## src/rtl/pipe_ctrl_pkg.sv

```systemverilog
// Shared definitions for the pipeline hazard controller and the pipeline registers:
// wait-FSM state encoding, the zero register and the ID/EX bubble control word.
package pipe_ctrl_pkg;

  typedef enum logic [1:0] {
    RUN      = 2'd0,
    MEM_WAIT = 2'd1,
    MEM_ERR  = 2'd2
  } mem_state_t;

  localparam logic [4:0] REG_ZERO = 5'd0;

  // Control bits a bubble must clear so that it neither writes back nor loads.
  typedef struct packed {
    logic reg_write;
    logic mem_read;
  } idex_ctrl_t;

  localparam idex_ctrl_t BUBBLE_CTRL = '{reg_write: 1'b0, mem_read: 1'b0};

endpackage

```

## src/rtl/pipe_hazard_ctrl_hazard_detect.sv

```systemverilog
// Combinational load-use compare between the ID operands and the load in EX.
module hazard_detect
  import pipe_ctrl_pkg::*;
(
  input  logic [4:0] id_rs,
  input  logic [4:0] id_rt,
  input  logic       id_uses_rs,
  input  logic       id_uses_rt,
  input  logic       ex_MemRead,
  input  logic       ex_RegWrite,
  input  logic [4:0] ex_write_reg_dest,
  output logic       luh
);

  logic rs_hit;
  logic rt_hit;
  logic load_writes;

  // $0 is never a real producer, so a load targeting it cannot create a hazard.
  assign load_writes = ex_MemRead & ex_RegWrite & (ex_write_reg_dest != REG_ZERO);
  assign rs_hit      = id_uses_rs & (id_rs == ex_write_reg_dest);
  assign rt_hit      = id_uses_rt & (id_rt == ex_write_reg_dest);
  assign luh         = load_writes & (rs_hit | rt_hit);

endmodule

```

## src/rtl/pipe_hazard_ctrl.sv

```systemverilog
// Central stall/flush controller: load-use and branch hazards plus a timed wait FSM
// for multi-cycle data-memory accesses, with a saturating stall-cycle counter.
module pipe_hazard_ctrl
  import pipe_ctrl_pkg::*;
#(
  parameter int MEM_TIMEOUT = 16,
  parameter int CNT_W       = 16
) (
  input  logic             clk,
  input  logic             rst_n,
  input  logic [4:0]       id_rs,
  input  logic [4:0]       id_rt,
  input  logic             id_uses_rs,
  input  logic             id_uses_rt,
  input  logic             ex_MemRead,
  input  logic             ex_RegWrite,
  input  logic [4:0]       ex_write_reg_dest,
  input  logic             ex_branch_taken,
  input  logic             mem_req,
  input  logic             mem_ready,
  output logic             pc_stall,
  output logic             if_id_stall,
  output logic             if_id_flush,
  output logic             id_ex_stall,
  output logic             id_ex_flush,
  output logic             ex_mem_stall,
  output logic             mem_wb_bubble,
  output logic             mem_err,
  output logic [CNT_W-1:0] stall_cycles
);

  localparam logic [7:0] TIMEOUT_CNT = 8'(MEM_TIMEOUT);

  mem_state_t state, state_nxt;
  logic [7:0] wcnt, wcnt_nxt;
  logic       luh;
  logic       memstall;

  hazard_detect u_hazard_detect (
    .id_rs             (id_rs),
    .id_rt             (id_rt),
    .id_uses_rs        (id_uses_rs),
    .id_uses_rt        (id_uses_rt),
    .ex_MemRead        (ex_MemRead),
    .ex_RegWrite       (ex_RegWrite),
    .ex_write_reg_dest (ex_write_reg_dest),
    .luh               (luh)
  );

  always_ff @(posedge clk) begin
    if (!rst_n) begin
      state <= RUN;
      wcnt  <= 8'd0;
    end else begin
      state <= state_nxt;
      wcnt  <= wcnt_nxt;
    end
  end

  // Outputs are zero-latency: they follow the registered state and live inputs.
  always_comb begin
    state_nxt     = state;
    wcnt_nxt      = wcnt;
    memstall      = 1'b0;
    pc_stall      = 1'b0;
    if_id_stall   = 1'b0;
    if_id_flush   = 1'b0;
    id_ex_stall   = 1'b0;
    id_ex_flush   = 1'b0;
    ex_mem_stall  = 1'b0;
    mem_wb_bubble = 1'b0;

    unique case (state)
      RUN: begin
        if (mem_req && !mem_ready) begin
          memstall  = 1'b1;
          state_nxt = MEM_WAIT;
          wcnt_nxt  = 8'd1;
        end
      end
      MEM_WAIT: begin
        if (mem_ready) begin
          state_nxt = RUN;
          wcnt_nxt  = 8'd0;
        end else begin
          memstall = 1'b1;
          if (wcnt == TIMEOUT_CNT) begin
            state_nxt = MEM_ERR;
          end else begin
            wcnt_nxt = wcnt + 8'd1;
          end
        end
      end
      MEM_ERR: begin
        memstall = 1'b1;
      end
      default: begin
        state_nxt = RUN;
        wcnt_nxt  = 8'd0;
      end
    endcase

    // A memory stall freezes every stage, so branch and load-use are re-judged later.
    if (!rst_n) begin
      if_id_flush   = 1'b1;
      id_ex_flush   = 1'b1;
      mem_wb_bubble = 1'b1;
    end else if (memstall) begin
      pc_stall      = 1'b1;
      if_id_stall   = 1'b1;
      id_ex_stall   = 1'b1;
      ex_mem_stall  = 1'b1;
      mem_wb_bubble = 1'b1;
    end else if (ex_branch_taken) begin
      if_id_flush = 1'b1;
      id_ex_flush = 1'b1;
    end else if (luh) begin
      pc_stall    = 1'b1;
      if_id_stall = 1'b1;
      id_ex_flush = 1'b1;
    end
  end

  assign mem_err = rst_n & (state == MEM_ERR);

  always_ff @(posedge clk) begin
    if (!rst_n) begin
      stall_cycles <= '0;
    end else if (pc_stall && (stall_cycles != {CNT_W{1'b1}})) begin
      stall_cycles <= stall_cycles + 1'b1;
    end
  end

endmodule

```

## config.mk

```make
export PLATFORM = ihp-sg13g2
export DESIGN_NAME = pipe_hazard_ctrl
export DESIGN_NICKNAME = d
export VERILOG_FILES = /design/src/rtl/pipe_ctrl_pkg.sv /design/src/rtl/pipe_hazard_ctrl_hazard_detect.sv /design/src/rtl/pipe_hazard_ctrl.sv
export SDC_FILE = /design/constraint.sdc
export NUM_CORES = 1
export LEC_CHECK = 0
export ABC_AREA = 0
export BUFFER_PORTS_ARGS = -buffer_cell sg13g2_buf_2
export CAP_MARGIN = 20
export CORE_MARGIN = 25
export CORE_UTILIZATION = 45
export DETAILED_ROUTE_END_ITERATION = 16
export PLACE_DENSITY = 0.74
export RECOVER_POWER = 50
export SYNTH_ARGS = -nofsm -noshare
export SYNTH_HDL_FRONTEND = slang
export SYNTH_HIERARCHICAL = 1
export SYNTH_SLANG_ARGS = --single-unit
export TNS_END_PERCENT = 50
```

## constraint.sdc

```tcl
create_clock -name clk -period 2 [get_ports clk]
set_clock_uncertainty 0.1 [all_clocks]
set_input_delay 0.3 -clock clk [delete_from_list [all_inputs] [get_ports clk]]
set_output_delay 0.3 -clock clk [all_outputs]
set_load 0.01 [all_outputs]
```

## ihp-sg13g2_excerpts/config.mk

```make
# From ihp-sg13g2/config.mk (excerpt)
# The design's config.mk overrides what is set with ?=.
export DONT_USE_CELLS += \
sg13g2_lgcp_1 \
sg13g2_sighold \
sg13g2_slgcp_1 \
sg13g2_dfrbp_2
export IO_PLACER_V ?= Metal2
export IO_PLACER_H ?= Metal3
export MIN_ROUTING_LAYER    ?= Metal2
export MAX_ROUTING_LAYER    ?= Metal5
```

## ihp-sg13g2_excerpts/tech.lef

```lef
# From ihp-sg13g2/lef/sg13g2_tech.lef (excerpt)
LAYER Metal1
  TYPE ROUTING ;
  DIRECTION HORIZONTAL ;
  PITCH 0.42 ;
  WIDTH 0.16 ;
END Metal1
LAYER Metal2
  TYPE ROUTING ;
  DIRECTION VERTICAL ;
  PITCH 0.48 ;
  WIDTH 0.20 ;
END Metal2
LAYER Metal3
  TYPE ROUTING ;
  DIRECTION HORIZONTAL ;
  PITCH 0.42 ;
  WIDTH 0.20 ;
END Metal3
LAYER Metal4
  TYPE ROUTING ;
  DIRECTION VERTICAL ;
  PITCH 0.48 ;
  WIDTH 0.20 ;
END Metal4
LAYER Metal5
  TYPE ROUTING ;
  DIRECTION HORIZONTAL ;
  PITCH 0.42 ;
  WIDTH 0.20 ;
END Metal5
# From ihp-sg13g2/lef/sg13g2_stdcell.lef (excerpt)
SITE CoreSite
  CLASS CORE ;
  SIZE 0.48 BY 3.78 ;
END CoreSite
```

## ihp-sg13g2_excerpts/setRC.tcl

```tcl
# From ihp-sg13g2/setRC.tcl (excerpt)
# kohm/um and pF/um, for estimates until the routed wires are extracted.
set_layer_rc -layer Metal2 -resistance 2.53519E-03 -capacitance 1.69121E-04
set_layer_rc -layer Metal3 -resistance 1.54329E-03 -capacitance 1.82832E-04
set_layer_rc -layer Metal4 -resistance 6.31424E-04 -capacitance 1.66454E-04
set_layer_rc -layer Metal5 -resistance 6.84051E-04 -capacitance 8.57431E-05
set_wire_rc -signal -resistance 2.07259E-03 -capacitance 1.73072E-04
set_wire_rc -clock -resistance 2.48603E-03 -capacitance 1.44812E-04
```

## ihp-sg13g2_excerpts/cells.lib

```liberty
/* Parts of the Liberty data used for synthesis and timing (excerpt, values as in the source).
   Cells: for some kinds of gate, the type with the most total area after synthesis of run 1. Some
   cells of the worst setup path after layout of run 1 are included. Some of that path's arcs have
   their delay table, in full. Of an arc's conditions, only those that set its delay on the path are
   kept. Further tables are examples, with their first few index points only. Everything else is
   left out. */
/* ihp-sg13g2/lib/sg13g2_stdcell_typ_1p20V_25C.lib */
library (sg13g2_stdcell_typ_1p20V_25C) {
  delay_model : table_lookup;
  capacitive_load_unit (1,pf);
  leakage_power_unit : "1pW";
  time_unit : "1ns";
  voltage_unit : "1V";
  nom_temperature : 25;
  nom_voltage : 1.2;
  operating_conditions (sg13g2_stdcell_typ_1p20V_25C) {
    process : 1;
    temperature : 25;
    voltage : 1.2;
  }
  lu_table_template (TIMING_DELAY_7x7ds1) {
    variable_1 : input_net_transition;
    variable_2 : total_output_net_capacitance;
  }
  power_lut_template (passive_POWER_7x1ds1) {
    variable_1 : input_transition_time;
  }
  cell (sg13g2_a21oi_1) {
    area : 9.072;
    cell_leakage_power : 114.477;
    pin (Y) {
      direction : "output";
      function : "!((A1*A2)+B1)";
    }
    pin (A1) {
      direction : "input";
      capacitance : 0.00301392;
    }
    pin (A2) {
      direction : "input";
      capacitance : 0.00304949;
    }
    pin (B1) {
      direction : "input";
      capacitance : 0.00287829;
    }
  }
  cell (sg13g2_a221oi_1) {
    area : 14.5152;
    pin (Y) {
      direction : "output";
      function : "!((A1*A2)+(B1*B2)+C1)";
      timing () {
        related_pin : "A2";
        timing_sense : negative_unate;
        timing_type : combinational;
        when : "(A1 * B1 * !B2 * !C1)";
        cell_rise (TIMING_DELAY_7x7ds1) {
          index_1 ("0.0186, 0.0966, 0.174, 0.3294, 0.6408, 1.263, 2.5074");
          index_2 ("0.001, 0.0234, 0.039, 0.0648, 0.108, 0.18, 0.3");
          values ( \
            "0.118621, 0.318279, 0.455509, 0.682144, 1.06126, 1.69295, 2.74547", \
            "0.148888, 0.349803, 0.48724, 0.714417, 1.09371, 1.72585, 2.77782", \
            "0.16945, 0.373222, 0.510878, 0.738071, 1.11769, 1.74922, 2.80309", \
            "0.200227, 0.415539, 0.554807, 0.782205, 1.16219, 1.79458, 2.84683", \
            "0.241427, 0.486626, 0.633852, 0.867223, 1.24912, 1.88153, 2.93511", \
            "0.2868, 0.592015, 0.759565, 1.01333, 1.41199, 2.05194, 3.10514", \
            "0.339234, 0.742133, 0.949066, 1.24206, 1.68704, 2.36914, 3.44898" \
          );
        }
      }
    }
    pin (A1) {
      direction : "input";
      capacitance : 0.00296655;
    }
    pin (A2) {
      direction : "input";
      capacitance : 0.00300247;
    }
    pin (B1) {
      direction : "input";
      capacitance : 0.00292453;
    }
    pin (B2) {
      direction : "input";
      capacitance : 0.00302059;
    }
    pin (C1) {
      direction : "input";
      capacitance : 0.0028559;
    }
  }
  cell (sg13g2_dfrbpq_1) {
    area : 48.9888;
    cell_leakage_power : 510.516;
    pin (Q) {
      direction : "output";
      function : "IQ";
    }
    pin (CLK) {
      direction : "input";
      capacitance : 0.00276968;
      internal_power () {
        rise_power (passive_POWER_7x1ds1) {
          index_1 ("0.0186, 0.0966");
          values ( \
            "0.0110468, 0.0106605" \
          );
        }
      }
    }
    pin (D) {
      direction : "input";
      capacitance : 0.00141962;
    }
    pin (RESET_B) {
      direction : "input";
      capacitance : 0.00508666;
    }
    ff (IQ,IQN) {
      clear : "RESET_B'";
      clocked_on : "CLK";
      next_state : "D";
    }
  }
  cell (sg13g2_nand3_1) {
    area : 9.072;
    pin (Y) {
      direction : "output";
      function : "!(A*B*C)";
      timing () {
        related_pin : "C";
        timing_sense : negative_unate;
        timing_type : combinational;
        cell_rise (TIMING_DELAY_7x7ds1) {
          index_1 ("0.0186, 0.0966, 0.174, 0.3294, 0.6408, 1.263, 2.5074");
          index_2 ("0.001, 0.0234, 0.039, 0.0648, 0.108, 0.18, 0.3");
          values ( \
            "0.0313866, 0.0958941, 0.139441, 0.211636, 0.330721, 0.53022, 0.861751", \
            "0.0617536, 0.139592, 0.184045, 0.255866, 0.375537, 0.575159, 0.906614", \
            "0.0792797, 0.175198, 0.224006, 0.298042, 0.417999, 0.617091, 0.948859", \
            "0.102656, 0.231595, 0.291776, 0.376799, 0.503878, 0.705288, 1.03718", \
            "0.132787, 0.314283, 0.394878, 0.504831, 0.656829, 0.876483, 1.21634", \
            "0.167397, 0.421963, 0.536974, 0.685804, 0.887002, 1.15827, 1.54223", \
            "0.202573, 0.555001, 0.719473, 0.935239, 1.21367, 1.58174, 2.07117" \
          );
        }
      }
    }
    pin (A) {
      direction : "input";
      capacitance : 0.00287977;
    }
    pin (B) {
      direction : "input";
      capacitance : 0.00300949;
    }
    pin (C) {
      direction : "input";
      capacitance : 0.00297917;
    }
  }
  cell (sg13g2_nor2_1) {
    area : 7.2576;
    cell_leakage_power : 82.9235;
    pin (Y) {
      direction : "output";
      function : "!(A+B)";
    }
    pin (A) {
      direction : "input";
      capacitance : 0.00304068;
    }
    pin (B) {
      direction : "input";
      capacitance : 0.00291906;
    }
  }
  cell (sg13g2_nor4_1) {
    area : 10.8864;
    pin (Y) {
      direction : "output";
      function : "!(A+B+C+D)";
      timing () {
        related_pin : "A";
        timing_sense : negative_unate;
        timing_type : combinational;
        cell_rise (TIMING_DELAY_7x7ds1) {
          index_1 ("0.0186, 0.0966, 0.174, 0.3294, 0.6408, 1.263, 2.5074");
          index_2 ("0.001, 0.0234, 0.039, 0.0648, 0.108, 0.18, 0.3");
          values ( \
            "0.11587, 0.382602, 0.56597, 0.868755, 1.37557, 2.22015, 3.62772", \
            "0.141161, 0.408673, 0.592505, 0.895954, 1.40331, 2.24826, 3.6561", \
            "0.158012, 0.427982, 0.612178, 0.915749, 1.42368, 2.26837, 3.67606", \
            "0.18102, 0.462158, 0.646941, 0.950795, 1.46273, 2.30383, 3.71338", \
            "0.208862, 0.519243, 0.710474, 1.01744, 1.52613, 2.37165, 3.78028", \
            "0.236476, 0.607658, 0.814623, 1.13724, 1.65633, 2.50466, 3.91235", \
            "0.267911, 0.735866, 0.97832, 1.33281, 1.88841, 2.76148, 4.1777" \
          );
        }
      }
    }
    pin (A) {
      direction : "input";
      capacitance : 0.00298675;
    }
    pin (B) {
      direction : "input";
      capacitance : 0.003003;
    }
    pin (C) {
      direction : "input";
      capacitance : 0.00297233;
    }
    pin (D) {
      direction : "input";
      capacitance : 0.00283259;
    }
  }
  cell (sg13g2_xnor2_1) {
    area : 14.5152;
    cell_leakage_power : 194.767;
    pin (Y) {
      direction : "output";
      function : "!(A^B)";
    }
    pin (A) {
      direction : "input";
      capacitance : 0.00562179;
    }
    pin (B) {
      direction : "input";
      capacitance : 0.00508831;
    }
  }
}
```

* Yosys cells after proc, flatten, opt, wreduce, memory -nomap -nowiden
Cells that the tools add are included.
** Cells by class
- $add $sub $neg :: 2
- Equality and inequality tests :: 9
- Multiplexer cells :: 24
- Bitwise gates (word level) :: 8
- Reductions and logical operators :: 7
** Operators by type and width (count)
- $mux W8 :: 3
- $pmux W8 S3 :: 1
- $add A16 B1 Y16 const B :: 1
- $ne A16 B16 Y1 const B :: 1
- $mux W1 :: 15
- $eq A5 B5 Y1 :: 2
- $add A8 B1 Y8 const B :: 1
- $eq A8 B5 Y1 const B :: 1
- $and A1 B1 Y1 :: 6
- $mux W2 :: 3
- $ne A3 B3 Y1 const B :: 2
- $pmux W2 S3 :: 1
- $reduce_and A3 Y1 :: 2
- $reduce_bool A5 Y1 :: 1
- $pmux W1 S3 :: 1
- $eq A2 B1 Y1 const B :: 1
- $eq A2 B2 Y1 const B :: 1
- $logic_and A1 B1 Y1 :: 2
- $logic_not A2 Y1 :: 1
- $ne A2 B2 Y1 const B :: 1
- $logic_not A1 Y1 :: 1
- $not A1 Y1 :: 1
- $or A1 B1 Y1 :: 1
** Word-level totals
- Register bits :: 26
- Input bits :: 24
- Output and inout bits :: 24
- Logic and storage cells :: 53

* Depth between registers and ports, before layout
Gate-level depths: netlist of run 1.
- Depth after elaboration :: 9
- Gate-level depth with buffers :: 9

* Cells and area by module
The synthesis of run 1 kept the hierarchy.
** By module, submodules not included
- pipe_hazard_ctrl :: times used 1, cells an instance 175, area each 2687.0 um^2
- hazard_detect :: times used 1, cells an instance 18, area each 244.9 um^2

* Least setup slack after synthesis of run 1
No wires, ideal clock.
- Path kind :: input -> output
- Start point :: input ex_write_reg_dest[3]
- End point :: output pc_stall
- Data arrival time :: 1.238 ns
- Slack :: 0.362 ns
- Stages on the path :: 8
- Buffers on the path :: 2
- Cell sequence :: xor2_1 -> nor4_2 -> nand3_1 -> a21oi_1 -> a221oi_1 -> buf_2 -> nor2_1 -> buf_1
** On the way
- Word-level cells in the longest chain between the ends :: 8
- Elaborated cells on any way between the ends :: 12
** RTL lines
- from (decl) :: RTL line pipe_hazard_ctrl.sv:17 : input logic [4:0] ex_write_reg_dest,
- $eq A5 B5 Y1 (on tied branches) :: RTL line pipe_hazard_ctrl_hazard_detect.sv:21, pipe_hazard_ctrl_hazard_detect.sv:22
- $and A1 B1 Y1 (on tied branches) :: RTL line pipe_hazard_ctrl_hazard_detect.sv:21, pipe_hazard_ctrl_hazard_detect.sv:22
- $or A1 B1 Y1 :: RTL line pipe_hazard_ctrl_hazard_detect.sv:23 : assign luh = load_writes & (rs_hit | rt_hit);
- $and A1 B1 Y1 (*) :: RTL line pipe_hazard_ctrl_hazard_detect.sv:23
- net luh :: RTL line pipe_hazard_ctrl.sv:36 : logic luh;
- $mux W1 (*) (4 in a row)
- to (decl) :: RTL line pipe_hazard_ctrl.sv:21 : output logic pc_stall,
The timed path passes the listed nets; every way through them passes the cells marked *.

* Worst setup path after layout of run 1
- Start point :: input ex_write_reg_dest[1]
- End point :: output pc_stall
** On the way
- Word-level cells in the longest chain between the ends :: 8
- Elaborated cells on any way between the ends :: 12
** RTL lines
- $eq A5 B5 Y1 (on tied branches) :: RTL line pipe_hazard_ctrl_hazard_detect.sv:21, pipe_hazard_ctrl_hazard_detect.sv:22
- $and A1 B1 Y1 (on tied branches) :: RTL line pipe_hazard_ctrl_hazard_detect.sv:21, pipe_hazard_ctrl_hazard_detect.sv:22
- $or A1 B1 Y1 :: RTL line pipe_hazard_ctrl_hazard_detect.sv:23
- $and A1 B1 Y1 (*) :: RTL line pipe_hazard_ctrl_hazard_detect.sv:23
- net luh :: RTL line pipe_hazard_ctrl.sv:36
- $mux W1 (*) :: RTL line pipe_hazard_ctrl.sv:117 : end else if (luh) begin
- $mux W1 (*) :: RTL line pipe_hazard_ctrl.sv:114 : end else if (ex_branch_taken) begin
- $mux W1 (*) :: RTL line pipe_hazard_ctrl.sv:108 : end else if (memstall) begin
- $mux W1 (*) :: RTL line pipe_hazard_ctrl.sv:104 : if (!rst_n) begin
Marks and branches as above.

* Cells and area after synthesis of run 1, for the excerpt's cell types
** Cells by type
- dfrbpq_1 :: count 26, area of all instances 1273.7 um^2
- nor2_1 :: count 24, area of all instances 174.2 um^2
- a21oi_1 :: count 17, area of all instances 154.2 um^2
- xnor2_1 :: count 9, area of all instances 130.6 um^2
- nand3_1 :: count 9, area of all instances 81.6 um^2
- nor4_1 :: count 5, area of all instances 54.4 um^2
- a221oi_1 :: count 1, area of all instances 14.5 um^2
- types not in the excerpt (23) :: count 102, area of all instances 1048.6 um^2
- total :: count 193, area of all instances 2932.0 um^2

* Cell delays on the worst setup path of the routed design of run 1
Loads are pin plus wire capacitance. Wire resistance can move a delay away from a plain table lookup.
** Launch
- Path kind :: input -> output
- Arrival at the input port :: 0.3000 ns
** Arcs
- buf_2 :: pins A -> X, transitions fall -> fall, wire delay to the input 0.0001 ns, input transition 0.0001 ns, output load 0.0183 pF, arc delay 0.0755 ns, output arrival 0.3756 ns
- nor4_1 :: pins A -> Y, transitions fall -> rise, wire delay to the input 0.0001 ns, input transition 0.0393 ns, output load 0.0038 pF, arc delay 0.1562 ns, output arrival 0.5319 ns
- nand2b_1 :: pins B -> Y, transitions rise -> fall, wire delay to the input 0.0000 ns, input transition 0.1255 ns, output load 0.0042 pF, arc delay 0.0826 ns, output arrival 0.6145 ns
- nand3_1 :: pins C -> Y, transitions fall -> rise, wire delay to the input 0.0000 ns, input transition 0.0486 ns, output load 0.0044 pF, arc delay 0.0537 ns, output arrival 0.6683 ns
- a21oi_1 :: pins B1 -> Y, transitions rise -> fall, wire delay to the input 0.0000 ns, input transition 0.0426 ns, output load 0.0083 pF, arc delay 0.0484 ns, output arrival 0.7167 ns
- a221oi_1 :: pins A2 -> Y, transitions fall -> rise, wire delay to the input 0.0001 ns, input transition 0.0682 ns, output load 0.0319 pF, arc delay 0.4130 ns, output arrival 1.1298 ns
- nor2_1 :: pins B -> Y, transitions rise -> fall, wire delay to the input 0.0006 ns, input transition 0.4481 ns, output load 0.0129 pF, arc delay 0.1600 ns, output arrival 1.2904 ns
- buf_2 :: pins A -> X, transitions fall -> fall, wire delay to the input 0.0002 ns, input transition 0.1241 ns, output load 0.0140 pF, arc delay 0.1237 ns, output arrival 1.4143 ns
** End of the path
- Data arrival time :: 1.4146 ns
- Data required time :: 1.6000 ns
- Slack :: 0.1854 ns

==> results of run 1 <==
[kinds of logic after synthesis]
family / synth area share, %
other: 0.248
and+or+nand+nor: 30.1
xor gates and xnor gates: 8.42
buffers and inverters: 4.21
AOI/OAI and AO/OA: 11.1
DFF: 43.4
muxes: 2.48
[final timing paths]
path,startpoint,endpoint,depth (start not counted)
hold reg to reg,stall_cycles[14]$_SDFFE_PN0P_,stall_cycles[14]$_SDFFE_PN0P_,2
hold / removal,rst_n,stall_cycles[6]$_SDFFE_PN0P_,3
setup / recovery,ex_write_reg_dest[1],pc_stall,8
setup reg to reg,state[0]$_SDFFE_PN0P_,stall_cycles[9]$_SDFFE_PN0P_,6
[power breakdown]
group | total, uW | switching [uW] | internal [uW]
registers | 713 | 6.01 | 707
logic | 83.3 | 47.6 | 35.6
clock network | 207 | 112 | 95.5
[cells in the mapped netlist]
master    count
buf_4         1
nor2_2        1
nand2b_1      3
nand4_1       4
o21ai_1      11
xor2_1        8
and3_1        4
and4_1        2
tiehi         1
or2_1         3
nor4_2        4
mux2_1        4
nand2_1      15
buf_1         7
a221oi_1      1
nand3b_1      2
a21o_1        2
xnor2_1       9
nor2b_1       3
nor3_1        7
a22oi_1       3
dfrbpq_1     26
inv_1         9
nor3_2        1
nor4_1        5
a21oi_1      17
nand3_1       9
and2_1        6
buf_2         1
nor2_1       24
[metrics by stage]
stage | setup WS (ns) | total power, uW | instances | utilization [%] | cell area (um2)
after floorplan | 0.362 | 770 | 218 | - | 3110
after global placement | 0.154 | 805 | 262 | 57.9 | 3510
after detailed placement | 0.0591 | 807 | 262 | 57.9 | 3510
after CTS | 0.187 | 1010 | 269 | 59.3 | 3590
after global routing | 0.0829 | 1040 | 269 | 58.7 | 3560
final | 0.185 | 1000 | 269 | 58.7 | 3560
[registers in the layout (all words and copies together) (netlist names)]
register and flops:
stall_cycles 16, wcnt 8, state 2
[final cells by class]
cell class                 count  area [um2]
inverter                       9        49.0
tie                           26         189
fill                         342        2500
clock inverter                 2        10.9
timing repair buffer          53         441
clock buffer                   5        72.6
multi-input combinational    148        1520
sequential                    26        1270
[routing by layer]
| metal | vias up | track usage, % |
|---|---|---|
| Metal2 | 642 | 10.6 |
| Metal5 | - | 0 |
| Metal3 | 19 | 8.24 |
| Metal1 | 812 | - |
| Metal4 | 0 | 0 |
[critical path: stages]
cell,delay (ns)
buf_2,0.08
nor4_1,0.16
nand2b_1,0.08
nand3_1,0.05
a21oi_1,0.05
a221oi_1,0.41
nor2_1,0.16
buf_2,0.12
==> flow_summary.yaml, run 1 <==
status:
  status: "completed"
cts:
  cts_setup_buffers: 0
  tritoncts: "built"
  clkTransAtPathRegs_ns: 0.05
  cts-buffers-inserted: 5
  cts_resized: 0
  clk_latency_ns: 0.20
  holdBufCountCts: 0
  htreeDepth: 2
  cts.path.max_buffers: 2
  cts.sinks: 26
  root_buffer: "buf_4"
yosys:
  synth_area_leader_cell: "dfrbpq_1"
  ys_seq_area_share_pct: 43.4
  syn_inst: 193
  ys_types: 30
  synth_area_per_cell_um2: 15.2
  synth_top_cell_area_share_pct: 43.4
  mappedNetlistArea_um2: 2930
  synth_area_leaders: "dfrbpq_1 43%, nor2_1 5.9%, a21oi_1 5.3%, xnor2_1 4.5%, xor2_1 4.0%"
  synth_seq_cells: 26
  ys.warnings.count: 4
grt:
  grt_pass1_vias: 1461
  antenna_found_initial: 0
  grt_pass1_wl_um: 9050
  grt_max_degree: 9
  overflow: 0
  grt_usage_pct: 4.65
detailed_routing:
  wl_metal4_um: 60
  via_per_inst: 5.48
  dr.max_layer_used: "Metal4"
  dr.pass1.iters: 4
  wl_um: 5840
  drc: 0
  drt_iter0_markers: 107
  route.metal3.wl_um: 2920
  num_vias: 1473
  route.layer.metal2.wl_um: 2860
  avgRoutedWirePerCell_um: 21.7
  ant_nets: 0
timing:
  setup_violations: 0
  finalHoldViolations: 0
  max_slew.worst_pin.slew_ns: 0.448
  fin_tns_setup_ns: 0
  maxSlewHeadroom_pct: 82.1
  drv_fanout: 0
  min_period_ns: 1.81
  grt_setup_unrepaired: "no"
  max_freq_ghz: 0.551
  whs_ns: 0.214
  final_max_slew_viol_count: 0
  fin_crit_sh_pct: 90.7
min_path:
  holdCritPathClass: "input port to flip-flop"
worst_setup_path:
  cp.required_ns: 1.60
  crit_path_start_kind: "input port"
  r2r_slack_ns: 0.49
  cp-end-kind: "output pin"
  path_class: "input port to output pin"
  crit_fanout: 7
  crit_arrival_ns: 1.41
place:
  port_buffers: 47
  gp_congestion: 0.573
  hpwl_um: 4890
pwr:
  ir_worst_vdd_mv: 3.00
  p_leak_uw: 0.169
  power.density_nw_per_um2: 282
die:
  die_y_um: 131
  n_tap_cell: 0
  ios: 48
  core_area_um2: 6060
  dieArea_um2: 17100
  die_x_um: 131
  rows: 20
  initial_core_util_pct: 48.4
layout:
  antennaDiodeCount: 0
  final_common_cell: "buf_2"
  syn_to_final_growth_pct: 21.4
  drive_gt1_share_pct: 15.2
  nNetsFinal: 293
  layout_common_cells: "31 x buf_2, 26 x dfrbpq_1, 26 x tiehi"
run:
  cap_violations: 0
Power figures use the tool's default switching activity.
==> inputs of run 2 (changes only) <==
- CORE_UTILIZATION: 45 -> 32
- PLACE_DENSITY: 0.74 -> 0.57
==> run 2 against run 1 <==
Setup slack better by 0.027 ns; non-clock buffer count is 4 higher; global-route usage is 0.64 points lower; clock power is 2% higher; cell count is 1.5% higher; highest routed layer unchanged.
==> flow_summary.yaml, run 2 (synthesized netlist as in run 1, its figures left out) <==
min_path:
  holdCritPathClass: "input port to flip-flop"
  hold_start: "rst_n"
  min_path_cells: 3
  hold_path_end: "state[0]$_SDFFE_PN0P_"
timing:
  max_freq_ghz: 0.559
  fin_tns_setup_ns: 0
  maxSlewHeadroom_pct: 90.0
  min_period_ns: 1.79
  final_max_slew_viol_count: 0
  setup_violations: 0
  drv_fanout: 0
  finalHoldViolations: 0
  max_slew.worst_pin.slew_ns: 0.250
  fin_crit_sh_pct: 89.4
  whs_ns: 0.197
  grt_setup_unrepaired: "no"
detailed_routing:
  ant_nets: 0
  dr.pass1.iters: 4
  num_vias: 1459
  drc: 0
  drt_iter0_markers: 70
  via_per_inst: 5.34
  wl_um: 6070
  avgRoutedWirePerCell_um: 22.2
die:
  die_x_um: 146
  die_y_um: 146
  ios: 48
  initial_core_util_pct: 34.0
  core_area_um2: 8620
  n_tap_cell: 0
  rows: 24
  dieArea_um2: 21200
place:
  port_buffers: 47
  gp_congestion: 0.567
  hpwl_um: 4910
worst_setup_path:
  path_class: "input port to output pin"
  r2r-start: "state[1]$_SDFFE_PN0P_"
  crit_start: "ex_write_reg_dest[2]"
  cp-end-kind: "output pin"
  worst_r2r_path_depth: 7
  crit_path_start_kind: "input port"
  r2r-end: "stall_cycles[13]$_SDFFE_PN0P_"
  crit_arrival_ns: 1.39
  cp.required_ns: 1.60
  r2r_slack_ns: 0.58
  crit_fanout: 6
cts:
  htreeDepth: 2
  cts.sinks: 26
  clkTransAtPathRegs_ns: 0.05
  cts-buffers-inserted: 5
  cts_resized: 0
  tritoncts: "built"
  root_buffer: "buf_4"
  cts.path.max_buffers: 2
  clk_latency_ns: 0.20
layout:
  nNetsFinal: 297
  regMostFlops: "stall_cycles"
  fillCellCount: 561
  largest_reg_flops: 16
  post-route-util_pct: 41.6
  syn_to_final_growth_pct: 22.4
  top_regs: "stall_cycles: 16 flops, wcnt: 8 flops, state: 2 flops"
  antennaDiodeCount: 0
  layout_common_cells: "31 x buf_2, 26 x buf_1, 26 x dfrbpq_1, 26 x tiehi, 25 x nor2_1"
  final_common_cell: "buf_2"
  drive_gt1_share_pct: 15.0
grt:
  grt_max_degree: 9
  grt_pass1_wl_um: 9580
  antenna_found_initial: 0
  overflow: 0
  grt_usage_pct: 4.01
  grt_pass1_vias: 1598
pwr:
  ir_worst_vdd_mv: 2.04
  p_comb_share_pct: 8.4
  power_uw: 1010
  p_switching_uw: 170
  clkPwrFrac_pct: 21.0
  p_sw_share_pct: 16.9
  p_leak_uw: 0.322
  intPower_uw: 840
  power.density_nw_per_um2: 282
  pwr-share-seq_pct: 70.6
run:
  cap_violations: 0
status:
  status: "completed"
-- run 2: critical path, stage by stage --
cell and delay, ns:
buf_2 0.08, xor2_1 0.11, nor4_2 0.15, nand3_1 0.11, a21oi_1 0.12, a221oi_1 0.16, buf_1 0.17, nor2_1 0.10
buf_2 0.11
-- run 2: worst max path at each step --
stage	slack, ns	end	depth (start not counted)
detailed placement	0.08	if_id_stall	9
CTS	0.07	if_id_stall	9
global placement	0.10	if_id_stall	9
finish	0.21	if_id_stall	9
floorplan	0.36	pc_stall	8
global route	0.05	pc_stall	9
-- run 2: through the flow --
stage / worst slack, ns / instance area, um2 / cells
2_1_floorplan: 0.362 / 3110 / 218
3_3_place_gp: 0.104 / 3520 / 263
3_5_place_dp: 0.0782 / 3520 / 263
4_1_cts: 0.0714 / 3600 / 270
6_report: 0.212 / 3590 / 273
5_1_grt: 0.0472 / 3590 / 273
-- run 2: power by group through the flow --
stage | clock network [uW] | registers (uW) | logic, uW
6_report | 212 | 713 | 85.0
5_1_grt | 244 | 712 | 95.0
4_1_cts | 226 | 712 | 84.4
3_5_place_dp | 0 | 724 | 84.0
3_3_place_gp | 0 | 723 | 83.8
2_1_floorplan | 0 | 723 | 47.1
-- run 2: final cells by class --
type                            instances  area [um2]  share of cell area [%]
Inverter                                9        49.0                    1.37
Sequential cell                        26        1270                    35.5
Multi-Input combinational cell        148        1520                    42.5
Clock inverter                          2        10.9                   0.303
Clock buffer                            5        72.6                    2.02
Timing Repair Buffer                   57         470                    13.1
Tie cell                               26         189                    5.26
-- run 2: timing repair --
item	CTS	global route
setup endpoints to repair	0	2
setup buffers	0	3
hold buffers	0	0
-- run 2: routing by layer --
| metal | track usage (%) | wire, um |
|---|---|---|
| Metal5 | 0 | 0 |
| Metal4 | 0 | 7 |
| Metal3 | 7.43 | 3100 |
| Metal2 | 8.73 | 2960 |
==> inputs of run 3 (changes only) <==
==> constraint.sdc (replaced) <==
create_clock -name clk -period 2 [get_ports clk]
set_clock_uncertainty 0.1 [all_clocks]
set_input_delay 0.4 -clock clk [delete_from_list [all_inputs] [get_ports clk]]
set_output_delay 0.4 -clock clk [all_outputs]
set_load 0.01 [all_outputs]
==> run 3 against run 2 <==
Via count rose by 1.4%; sequential power barely moved; non-clock buffer count fell by 2; maximum frequency fell by 1.9%; count of clock-buffer cells in the layout did not move; global-route usage fell by 0.13 points; highest routed layer is now Metal5; first-iteration DRC count fell by 14%; clock power barely moved.
==> flow_summary.yaml, run 3 (synthesized netlist as in run 1, its figures left out) <==
worst_setup_path:
  cp.required_ns: 1.50
  cp-end-kind: "output pin"
  path_class: "input port to output pin"
  crit_arrival_ns: 1.32
  crit_path_start_kind: "input port"
  r2r_slack_ns: 0.60
  crit_fanout: 3
pwr:
  intPower_uw: 839
  ir_worst_vdd_mv: 1.44
  power.density_nw_per_um2: 282
  p_leak_uw: 0.321
  pwr-share-seq_pct: 70.6
  p_sw_share_pct: 16.9
  power_uw: 1010
  p_switching_uw: 170
  clkPwrFrac_pct: 21.1
  p_comb_share_pct: 8.3
timing:
  min_period_ns: 1.82
  layout_setup_ws_ns: 0.178
  drv_fanout: 0
  final_max_slew_viol_count: 0
  fin_crit_sh_pct: 91.1
  maxSlewHeadroom_pct: 89.3
  max_freq_ghz: 0.549
  setup_violations: 0
  grt_setup_unrepaired: "no"
  finalHoldViolations: 0
  max_slew.worst_pin.slew_ns: 0.267
  fin_tns_setup_ns: 0
  whs_ns: 0.217
layout:
  drive_gt1_share_pct: 15.5
  syn_to_final_growth_pct: 22.0
  regMostFlops: "stall_cycles"
  nNetsFinal: 295
  layout_common_cells: "31 x buf_2, 26 x dfrbpq_1, 26 x tiehi"
  fillCellCount: 569
  antennaDiodeCount: 0
  final_common_cell: "buf_2"
  top_regs: "stall_cycles: 16 flops, wcnt: 8 flops, state: 2 flops"
  largest_reg_flops: 16
die:
  die_y_um: 146
  dieArea_um2: 21200
  rows: 24
  ios: 48
  n_tap_cell: 0
  die_x_um: 146
  core_area_um2: 8620
  initial_core_util_pct: 34.0
grt:
  metal4_usage_pct: 0
  grt_max_degree: 9
  overflow: 0
  grt-busiest-layer: "Metal2"
  antenna_found_initial: 0
  grt_usage_pct: 3.88
  grt_pass1_wl_um: 9130
  grt_use_metal3_pct: 7.31
  use_metal2_pct: 8.28
  grt_pass1_vias: 1554
cts:
  clk_latency_ns: 0.20
  htreeDepth: 2
  clkTransAtPathRegs_ns: 0.05
  root_buffer: "buf_4"
  holdBufCountCts: 0
  cts_setup_buffers: 0
  cts-buffers-inserted: 5
  cts_resized: 0
  cts.path.max_buffers: 2
  tritoncts: "built"
  cts.sinks: 26
detailed_routing:
  dr.pass1.iters: 4
  num_vias: 1480
  avgRoutedWirePerCell_um: 22.1
  wl_um: 5980
  ant_nets: 0
  via_per_inst: 5.46
  drc: 0
  drt_iter0_markers: 60
place:
  dp_slack_ns: 0.111
  hpwl_um: 4890
  gp_congestion: 0.570
  port_buffers: 47
status:
  status: "completed"
run:
  cap_violations: 0
min_path:
  holdCritPathClass: "flip-flop to flip-flop"
run 3: cell count changes in the layout (fill, tap and decap cells not counted), sizes merged:
cell / previous run / this run
buf: 62 / 60
run 3: worst paths after layout:
check	from	end	cells past startpoint
setup / recovery	ex_write_reg_dest[2]	if_id_stall	8
hold / removal	stall_cycles[15]$_SDFFE_PN0P_	stall_cycles[15]$_SDFFE_PN0P_	2
setup reg to reg	state[1]$_SDFFE_PN0P_	stall_cycles[2]$_SDFFE_PN0P_	6
hold reg to reg	stall_cycles[15]$_SDFFE_PN0P_	stall_cycles[15]$_SDFFE_PN0P_	2
run 3: cell type report:
cell class / instances / area, um2 / area share, %
Multi-Input combinational cell: 148 / 1530 / 42.7
Sequential cell: 26 / 1270 / 35.6
Timing Repair Buffer: 55 / 455 / 12.7
Tie cell: 26 / 189 / 5.27
Clock buffer: 5 / 72.6 / 2.03
Inverter: 9 / 49.0 / 1.37
Clock inverter: 2 / 10.9 / 0.304
run 3: critical path: stages:
cell and delay [ns]:
buf_2 0.08, xor2_1 0.11, nor4_2 0.14, nand3_1 0.10, a21oi_1 0.12, a221oi_1 0.17
nor2_2 0.10, buf_2 0.10
run 3: through the flow:
stage	utilization (%)	instance area [um2]	instances
floorplan	-	3110	218
global placement	40.9	3530	264
detailed placement	40.9	3530	264
CTS	41.9	3610	271
global route	41.5	3580	271
finish	41.5	3580	271
run 3: power by group through the flow:
stage / clock network (uW) / logic (uW) / registers (uW)
2_1_floorplan: 0 / 47.1 / 723
3_3_place_gp: 0 / 84.2 / 724
3_5_place_dp: 0 / 84.0 / 723
4_1_cts: 225 / 84.2 / 712
5_1_grt: 243 / 92.9 / 713
6_report: 213 / 83.7 / 713
run 3: metal layers:
| metal | share of wire, % | routed length (um) | up-vias |
|---|---|---|---|
| Metal5 | 0.23 | 14 | - |
| Metal4 | 0.50 | 30 | 2 |
| Metal3 | 52 | 3080 | 17 |
| Metal2 | 48 | 2850 | 643 |
| Metal1 | - | - | 818 |
